### src/rtl/imem_port_arbiter.sv
// imem_port_arbiter: boot sequencer and single-port arbiter for instruction memory.
// Optional fetch fairness under loader contention: define IMEM_ARB_FAIRNESS_EN.
module imem_port_arbiter #(
  parameter int DEPTH        = 32,
  parameter int MAX_LOAD_RUN = 4
) (
  input  logic        clk,
  input  logic        reset,
  input  logic        fetch_valid,
  input  logic [31:0] fetch_addr,
  output logic        fetch_ready,
  output logic        fetch_rvalid,
  output logic [31:0] fetch_rdata,
  output logic        fetch_err,
  input  logic        load_valid,
  input  logic [31:0] load_addr,
  input  logic [31:0] load_data,
  output logic        load_ready,
  input  logic        load_done,
  output logic        boot_busy,
  output logic [31:0] mem_addr,
  output logic [31:0] mem_wdata,
  output logic        mem_we,
  input  logic [31:0] mem_rdata
);

  typedef enum logic {BOOT, RUN} state_t;

  localparam logic [31:0] DEPTH_W = 32'(DEPTH);

  state_t state;
  logic   in_run;
  logic   force_fetch;
  logic   load_grant;
  logic   fetch_grant;
  logic   fetch_oob;

  assign in_run = (state == RUN);

`ifdef IMEM_ARB_FAIRNESS_EN
  localparam int CW = $clog2(MAX_LOAD_RUN) + 1;
  localparam logic [CW-1:0] RUN_MAX = CW'(MAX_LOAD_RUN);

  logic [CW-1:0] run_cnt;

  // Fetch steals the slot once the loader has won RUN_MAX contested cycles.
  assign force_fetch = in_run && fetch_valid && load_valid
                    && (run_cnt == RUN_MAX);

  always_ff @(posedge clk) begin
    if (reset) begin
      run_cnt <= '0;
    end else if (!in_run || !fetch_valid || fetch_grant) begin
      run_cnt <= '0;
    end else if (load_grant) begin
      run_cnt <= run_cnt + 1'b1;
    end
  end
`else
  logic [31:0] unused_max_run;
  assign unused_max_run = 32'(MAX_LOAD_RUN);
  assign force_fetch    = 1'b0;
`endif

  assign load_grant  = load_valid && !force_fetch;
  assign fetch_grant = in_run && fetch_valid
                    && (!load_valid || force_fetch);
  assign fetch_oob   = (fetch_addr >= DEPTH_W);

  assign load_ready  = load_grant;
  assign fetch_ready = fetch_grant;

  assign mem_addr  = load_grant ? load_addr : fetch_addr;
  assign mem_wdata = load_data;
  assign mem_we    = load_grant && (load_addr < DEPTH_W);

  always_ff @(posedge clk) begin
    if (reset) begin
      state        <= BOOT;
      boot_busy    <= 1'b1;
      fetch_rvalid <= 1'b0;
      fetch_rdata  <= '0;
      fetch_err    <= 1'b0;
    end else begin
      fetch_rvalid <= fetch_grant;
      fetch_err    <= fetch_grant && fetch_oob;
      if (fetch_grant) begin
        fetch_rdata <= fetch_oob ? '0 : mem_rdata;
      end
      unique case (state)
        BOOT: begin
          if (load_done) begin
            state     <= RUN;
            boot_busy <= 1'b0;
          end
        end
        RUN: begin
          state     <= RUN;
          boot_busy <= 1'b0;
        end
      endcase
    end
  end

endmodule

### config.mk
export PLATFORM = ihp-sg13g2
export DESIGN_NAME = imem_port_arbiter
export DESIGN_NICKNAME = d
export VERILOG_FILES = /design/src/rtl/imem_port_arbiter.sv
export SDC_FILE = /design/constraint.sdc
export NUM_CORES = 1
export LEC_CHECK = 0
export BUFFER_PORTS_ARGS = -buffer_cell sg13g2_buf_2
export CAP_MARGIN = 20
export CORE_UTILIZATION = 35
export CTS_CLUSTER_SIZE = 4
export DETAILED_ROUTE_END_ITERATION = 16
export HOLD_SLACK_MARGIN = 0.05
export PLACE_DENSITY = 0.83
export SETUP_SLACK_MARGIN = 0.1
export SLEW_MARGIN = 25
export SYNTH_ARGS = -nofsm -noshare
export SYNTH_HDL_FRONTEND = slang
export SYNTH_SLANG_ARGS = --single-unit
### constraint.sdc
create_clock -name clk -period 2 [get_ports clk]
set_clock_uncertainty 0.2 [all_clocks]
set_input_delay 0.3 -clock clk [delete_from_list [all_inputs] [get_ports clk]]
set_output_delay 0.3 -clock clk [all_outputs]
set_load 0.01 [all_outputs]
==> metrics.md, run 1 <==
| Metric | Value |
|---|---|
| Wirelength per Cell | between 30 and 40 um |
| Post-DP HPWL | 10.5 mm |
| F_max | around 570 MHz |
| Number of CTS-inserted buffers | 9 |
| Die area | 19300 um^2 |
| Logic pwr share | 0.158 |
| Reg clk slew, reported paths | 0.04 ns |
| Outcome | finished clean |
| Top cell by count, worst path | buf_2 |
| Avg Inst Size Synth | 18.2 um^2 |
| Longest Clk Path Bufs | 2 |
| CP max stage cell | buf_1 |
| Tapcells | 0 |
| Critical path arrival | 1.25 ns |
| Post-CTS resize count | 0 |
| Number of global-route vias before repair | 2395 |
| Final Util | 0.570 |
| Via density | slightly above 5 |
| Pwr dens | 261 nW/um^2 |
| First-pass GRT wire length | 18.0 mm |
| Total Routing Usage GR | 0.0862 |
| Max-cap violations | 0 |
| Worst-path maximum fanout | 8 |
| CP required | 1.50 ns |
| PortBufs | 170 |
| Startpoint types | primary input |
| Worst hold-check path type | in -> reg |
| Largest net degree at the start of global routing | 9 |
| Pint | roughly 1.3 mW |
| Setup violations, final | 0 |
| XOR/XNOR share of the synthesized area | 0 |
| #FFs+latches synth | 36 |
| Post-route clock period utilization | 0.877 |
| Synthesized area | 3770 um^2 |
| Mux cell area share after synthesis | 0.154 |
| Worst R2R Path Depth | 5 |
| Hold depth | 3 |
| Starting Density | 0.358 |
| Total negative slack | 0 ns |
| Slew Limit Fails | 0 |
| I/O pins | 235 |
| Net Sw Power | around 0.28 mW |
| Final Hold Fails | 0 |
| Drt drc | 0 |
| Post-DP Area | 5310 um^2 |
| TritonCTS clock tree | done |
| Via Count | about 2200 |
| Core area | 10500 um^2 |
| Yosys top cell by area | dfrbpq_1 |
| Post-Synthesis Cells | just over 200 |
| Top cell type's share of synthesized area | 0.468 |
| Net Sw Frac | 0.176 |
| Pins over their fanout limit | 0 |
| Final Total Pwr | 1.57 mW |
| R2r startpoint | in_run |
| Ratio of cells with drive above 1 in the final layout | 0.434 |
| Area Overhead vs Synth | 59.2% |
| CP endpoint kind | output port |
| Reg2Reg Setup Slack | 0.54 ns |
| Seq/Total Area, Yosys | 0.468 |
| CP peak stage delay | 0.23 ns |
| Hold endpoint | in_run |
| Actual slew at the worst max-slew pin | 0.321 ns |
| Leakage | 324 nW |
| Slew HR | 0.872 |
| Sink Count | 36 |
| Final antenna-violating net count | 0 |
| RSZ-0062 raised after global routing | false |
| Setup CP Type | in -> out |
| Post-synthesis compound-gate area fraction | 0.111 |
| DIE WIDTH | 139 um |
| Peak VDD IR | 3250 uV |
| Drt total wl | roughly 13 mm |
| Placer Congestion | 0.594 |
| Synth top area cells | dfrbpq_1 47%, mux2_1 15%, a21o_1 11% |
| Pre-Repair DR Iteration Count | 4 |
| Diode count | 0 |
| Place WS | 0.181 ns |
| CP Cell Sequence | buf_2 -> buf_2 -> buf_2 -> buf_1 -> mux2_1 -> buf_2 |
| Largest family of logic cells by synthesized area | simple AND/OR/NAND/NOR gates |
| Clock latency on the worst-skew pair | 0.22 ns |
| Design area | 6000 um^2 |
| YS warnings | 1 |
| Clock Power Share | 0.221 |
| Hold Crit Start | load_done |
| Setup ws final | 0.245 ns |
| FP Rows | 27 |
| Initial antenna violation count | 0 |
| Initial DRC count | 198 |
| Reg-to-reg endpoint | fetch_rdata[6] |
| Seq pwr share | 0.621 |
| Simple-gate share of the synthesized area | 0.161 |
| Die Ht | around 140 um |
| Final min period | 1.75 ns |
| H-Tree Depth | 3 |
| Distinct cells, synth | 19 |
| Root buffer cell | buf_4 |
| Total grt overflow | 0 |
| Final net count | between 500 and 600 |
critical path: cells and delay by family:
kind                   cells  cell delay [ns]
buffers and inverters      5             0.75
muxes                      1             0.21
power by group through the flow:
stage | clock network [mW] | logic (mW) | registers [mW]
after global routing | 0.394 | 0.265 | 0.974
after detailed placement | 0 | 0.204 | 0.987
after floorplan | 0 | 0.0971 | 0.988
after CTS | 0.360 | 0.221 | 0.975
final | 0.346 | 0.248 | 0.975
after global placement | 0 | 0.199 | 0.987
repair_timing:
action	4_1_cts	5_1_grt
hold buffers	13	20
endpoints found under the hold margin	14	20
setup endpoints to repair	0	0
setup buffers	0	0
routing by layer:
layer   up-vias  GRT usage  part of all wire  wire (um)
Metal2     1019      0.218              0.56       7210
Metal5        -          0                 0          0
Metal4        0    0.00462             0.031        396
Metal3       52      0.133              0.41       5350
Metal1     1123          -                 -          -
cell usage in the layout, fill, tap and decap left out, types with 7 or more instances in the layout:
| cell type | count |
|---|---|
| dfrbpq_1 | 36 |
| buf_4 | 9 |
| tiehi | 36 |
| nor4_1 | 10 |
| buf_2 | 174 |
| and2_1 | 32 |
| inv_1 | 7 |
| a21o_1 | 33 |
| buf_1 | 12 |
| dlygate4sd3_1 | 33 |
| mux2_1 | 32 |
layout make-up:
type                       count  area (um^2)
clock buffer                   9          131
clock inverter                 4         21.8
fill                         588         4530
inverter                       3         16.3
multi-input combinational    124         1610
sequential                    36         1760
tie                           36          261
timing repair buffer         219         2200
kinds of logic after synthesis:
| logic type | count (synthesis) |
|---|---|
| multiplexers | 32 |
| AND/OR/NAND/NOR | 59 |
| flip-flops | 36 |
| buffers and inverters | 46 |
| other | 1 |
| AO/OA/AOI/OAI | 33 |
metrics by stage:
stage | instances | hold slack [ns]
floorplan | 242 | 0.102
global placement | 385 | 0.104
detailed placement | 385 | 0.105
CTS | 411 | 0.0503
global route | 431 | 0.0608
finish | 431 | 0.0806
state kept, by name, summed over array words and instances, names as in the netlist:
name and flops:
fetch_err 1, in_run 1, fetch_rdata 32, fetch_rvalid 1, boot_busy 1
how the worst max path moves through the flow:
stage                   start         endpoint  slack, ns  cells after the start
3_5_place_dp   fetch_addr[31]  fetch_rdata[15]       0.18                      6
3_3_place_gp   fetch_addr[31]  fetch_rdata[17]       0.25                      6
6_report           load_valid     mem_addr[14]       0.25                      6
5_1_grt            load_valid     mem_addr[13]       0.19                      6
2_1_floorplan  fetch_addr[31]   fetch_rdata[0]       0.50                      5
4_1_cts            load_valid     mem_addr[13]       0.25                      6
cell usage after synthesis:
master and n:
or2_1 1, dfrbpq_1 36, nand3b_1 1, nand2_1 1, nor2_1 4, nor4_2 4, mux2_1 32, a21o_1 33
inv_1 3, buf_8 4, nor2b_1 1, tiehi 1, nand4_1 2, nor4_1 10, and2_1 32, nand3_1 1
or3_1 1, nor3_1 1, buf_1 39
Power figures use the tool's default switching activity.
==> run 2: changes to the inputs <==
- CORE_ASPECT_RATIO: unset -> 0.5
==> run 2 against run 1 <==
Net effect:
- first-iteration DRC count fell by 50%
- flip-flop and latch count unchanged
- via count is 8.0% lower
- global-route usage down 0.78 points
- register-to-register slack about the same
- highest routed layer unchanged
- critical path depth decreased by 1
==> metrics.md, run 2 (synthesized netlist as in run 1, its figures left out) <==
| Metric | Value |
|---|---|
| Post-DP HPWL | just over 10 mm |
| Sink Count | 36 |
| Area Overhead vs Synth | 46.5% |
| Tapcells | 0 |
| Wirelength per Cell | around 30 um |
| Diode count | 0 |
| CP endpoint kind | output port |
| Outcome | finished clean |
| Drt drc | 0 |
| Placer Congestion | 0.608 |
| Total negative slack | 0 ns |
| Final antenna-violating net count | 0 |
| Core area | 10500 um^2 |
| Leakage | 345 nW |
| Pre-Repair DR Iteration Count | 4 |
| Startpoint types | primary input |
| Reg clk slew, reported paths | roughly 0.030 ns |
| First-pass GRT wire length | 16.9 mm |
| Largest Register | fetch_rdata |
| Final Hold Fails | 0 |
| RSZ-0062 raised after global routing | false |
| Total Routing Usage GR | 0.0784 |
| Largest net degree at the start of global routing | 9 |
| F_max | 608 MHz |
| TritonCTS clock tree | done |
| Via Count | 2019 |
| Setup Buffers After CTS | 0 |
| Commonest non-fill, non-tap cell in the layout | buf_2 |
| Worst hold-check path type | in -> reg |
| Post-route clock period utilization | 0.822 |
| Slew HR | 0.905 |
| Peak VDD IR | 6700 uV |
| Largest register FFs | 32 |
| Critical path arrival | roughly 1.1 ns |
| Ratio of cells with drive above 1 in the final layout | 0.462 |
| Actual slew at the worst max-slew pin | between 0.2 and 0.25 ns |
| Setup violations, final | 0 |
| Via density | between 5 and 6 |
| Commonest non-fill, non-tap cells in the layout | 170 x buf_2, 36 x dfrbpq_1, 36 x tiehi |
| Final net count | 527 |
| Setup CP Type | in -> out |
| Number of global-route vias before repair | 2222 |
| Final non-filler cell total | 396 |
| CP required | 1.50 ns |
| Final Total Pwr | between 1.5 and 2 mW |
| FP Rows | 19 |
| Worst-path maximum fanout | 8 |
| Initial DRC count | 99 |
| Longest Clk Path Bufs | 2 |
| Max-cap violations | 0 |
| Pwr dens | 309 nW/um^2 |
| Root buffer cell | buf_8 |
| Drt total wl | 11.9 mm |
| I/O pins | 235 |
| DIE WIDTH | 182 um |
| Total grt overflow | 0 |
| Hold Buf Count CTS | 0 |
| Initial antenna violation count | 0 |
| Final min period | 1.64 ns |
| Number of CTS-inserted buffers | 9 |
| PortBufs | 170 |
| H-Tree Depth | 3 |
| Slew Limit Fails | 0 |
| Clock latency on the worst-skew pair | 0.17 ns |
| Fillers | slightly above 600 |
| Die Ht | 108 um |
| Starting Density | 0.359 |
| Pins over their fanout limit | 0 |
| Post-CTS resize count | 0 |
| Die area | 19700 um^2 |
| Dpl cells | 383 |
run 2: cell count changes in the layout (fill, tap and decap cells not counted):
cell	delta
dlygate4sd3_1	-33
buf_4	-9
buf_1	+2
buf_8	+9
buf_2	-4
run 2: metrics by stage:
stage               hold WS, ns   util  area (um^2)  setup WS (ns)
global route             0.0678  0.525         5520          0.290
CTS                      0.0709  0.525         5520          0.378
global placement          0.120  0.503         5290          0.239
finish                   0.0743  0.525         5520          0.356
floorplan                 0.102      -         4020          0.503
detailed placement        0.117  0.503         5290          0.230
run 2: worst max-delay path, cell delays in order:
cell	delay, ns
buf_2	0.07
buf_1	0.19
buf_1	0.26
mux2_1	0.22
buf_2	0.09
run 2: path summary, 6_finish.rpt:
| check | from | endpoint | slack (ns) | cells past startpoint |
|---|---|---|---|---|
| worst max-delay path | load_valid | mem_addr[8] | 0.36 | 5 |
| worst min-delay path | reset | in_run | 0.07 | 2 |
| worst max register to register | in_run | fetch_rdata[19] | 0.55 | 6 |
| worst min register to register | boot_busy | boot_busy | 0.12 | 1 |
run 2: per-layer routing:
layer   track usage  wire [um]  vias to the layer above
Metal1            -          -                     1057
Metal2        0.228       7440                      918
Metal3       0.0999       4190                       44
Metal4      0.00160        295                        0
Metal5            0          0                        -
run 2: area by class of cell:
cell class / count / area (um^2) / share of cell area
flip-flops and latches: 36 / 1760 / 0.319
repair buffers: 184 / 1640 / 0.298
multi-input cells: 124 / 1610 / 0.291
tie cells: 36 / 261 / 0.0473
clock buffers: 9 / 212 / 0.0384
clock inverters: 4 / 21.8 / 0.00394
inverters: 3 / 16.3 / 0.00296
run 2: report_power, final:
group	internal [mW]	switching, mW
clock network	0.335	0.188
registers	0.978	0.00107
logic	0.112	0.0933
total	1.43	0.282
==> run 3: changes to the inputs <==
- clock period: 2 -> 1.7 ns (I/O delays scaled with it)
==> run 3 against run 2 <==
Net effect:
- power increased by 18%
- sequential power increased by 17%
- critical endpoint is now fetch_rdata[4]
- worst setup slack got worse by 0.15 ns
- first-iteration DRC count decreased by 17%
- critical path type is now in -> reg
- count of clock-buffer cells in the layout unchanged
- global-route usage increased by 0.14 points
- non-clock buffer count increased by 5
- register-to-register slack got worse by 0.25 ns
- largest power group unchanged
- flip-flop and latch count unchanged
- final area increased by 1.2%
==> metrics.md, run 3 (synthesized netlist as in run 1, its figures left out) <==
| Metric | Value |
|---|---|
| Final Util | 0.532 |
| Startpoint types | primary input |
| Largest register FFs | 32 |
| Logic pwr share | 0.122 |
| Drt drc | 0 |
| Die area | 19700 um^2 |
| H-Tree Depth | 3 |
| Total Routing Usage GR | 0.0798 |
| Worst hold-check path type | in -> reg |
| Post-DP HPWL | 10.7 mm |
| Reg2Reg Setup Slack | 0.30 ns |
| Design area | 5590 um^2 |
| Post-CTS resize count | 0 |
| Area Overhead vs Synth | 48.3% |
| Largest net degree at the start of global routing | 9 |
| Wirelength per Cell | 30.4 um |
| Peak VDD IR | ~4400 uV |
| Number of global-route vias before repair | 2235 |
| Diode count | 0 |
| Worst-path maximum fanout | 8 |
| Longest Clk Path Bufs | 2 |
| Clock Power Share | 0.308 |
| Via density | between 5 and 6 |
| CP endpoint kind | flip-flop |
| I/O pins | 235 |
| Setup violations, final | 0 |
| Drt total wl | 12.2 mm |
| Critical path arrival | 1.34 ns |
| Leakage | 344 nW |
| Initial DRC count | 82 |
| Die Ht | 108 um |
| Post-DP Area | 5340 um^2 |
| Pwr dens | 361 nW/um^2 |
| Worst R2R Path Depth | 6 |
| Net Sw Frac | 0.168 |
| Commonest non-fill, non-tap cell in the layout | buf_2 |
| Number of CTS-inserted buffers | 9 |
| Pre-Repair DR Iteration Count | 4 |
| Setup CP Type | in -> reg |
| Net Sw Power | about 0.34 mW |
| Placer Congestion | 0.592 |
| Clock latency on the worst-skew pair | 0.16 ns |
| Core area | 10500 um^2 |
| Final antenna-violating net count | 0 |
| Starting Density | 0.359 |
| Outcome | finished clean |
| Pint | approximately 1.7 mW |
| Hold depth | 2 |
| Initial antenna violation count | 0 |
| Final Hold Fails | 0 |
| Reg clk slew, reported paths | around 0.03 ns |
| RSZ-0062 raised after global routing | false |
| Max-cap violations | 0 |
| First-pass GRT wire length | about 17 mm |
| Dpl cells | 387 |
| FP Rows | 19 |
| Sink Count | 36 |
| Tapcells | 0 |
| Final Total Pwr | 2.02 mW |
| Pins over their fanout limit | 0 |
| F_max | 668 MHz |
| CP required | 1.55 ns |
| Slew Limit Fails | 0 |
| Seq pwr share | 0.570 |
| Final net count | 532 |
| DIE WIDTH | 182 um |
| Via Count | ~2100 |
| Post-route clock period utilization | 0.881 |
| Commonest non-fill, non-tap cells in the layout | 173 x buf_2, 36 x dfrbpq_1, 36 x tiehi |
| Final non-filler cell total | 401 |
| Ratio of cells with drive above 1 in the final layout | 0.466 |
| Final min period | 1.50 ns |
| Actual slew at the worst max-slew pin | 0.290 ns |
| Largest Register | fetch_rdata |
| Root buffer cell | buf_8 |
| PortBufs | 170 |
| Total grt overflow | 0 |
| Fillers | 607 |
| Total negative slack | 0 ns |
| Slew HR | 0.884 |
| TritonCTS clock tree | done |
[run 3: final timing paths]
kind | start | end
max | fetch_addr[31] | fetch_rdata[4]
min | reset | boot_busy
max reg2reg | in_run | fetch_rdata[4]
min reg2reg | boot_busy | boot_busy
[run 3: metal layers]
layer,GRT usage,vias to the layer above,wire length [um]
Metal2,0.232,956,7670
Metal5,0,-,7
Metal1,-,1071,-
Metal4,0.00297,2,295
Metal3,0.101,44,4230
[run 3: repair_timing]
item / CTS / global route
hold endpoints to repair: 1 / 0
setup buffers: 0 / 0
hold buffers: 1 / 0
endpoints found under the setup margin: 0 / 0
[run 3: per-stage QoR]
step                setup WS [ns]  hold WS [ns]
global placement           0.0840         0.117
global route                0.122        0.0641
floorplan                   0.248         0.102
CTS                         0.198        0.0658
detailed placement         0.0181         0.122
finish                      0.202        0.0696
[run 3: area by class of cell]
cell class	count	area (um^2)	share of cell area
Timing Repair Buffer	189	1710	0.306
Clock buffer	9	212	0.0380
Multi-Input combinational cell	124	1610	0.287
Sequential cell	36	1760	0.315
Inverter	3	16.3	0.00292
Tie cell	36	261	0.0467
Clock inverter	4	21.8	0.00389
[run 3: worst max-delay path, stage by stage]
cell     delay [ns]
buf_2          0.07
nor4_2         0.18
nand4_1        0.21
nor4_2         0.21
buf_8          0.12
buf_1          0.16
a21o_1         0.15
[run 3: power groups by stage]
stage	Sequential (mW)	Combinational, mW	Clock [mW]
final	1.15	0.246	0.623
after global routing	1.15	0.263	0.668
after CTS	1.15	0.243	0.635
after detailed placement	1.16	0.240	0
after global placement	1.16	0.237	0
after floorplan	1.16	0.114	0
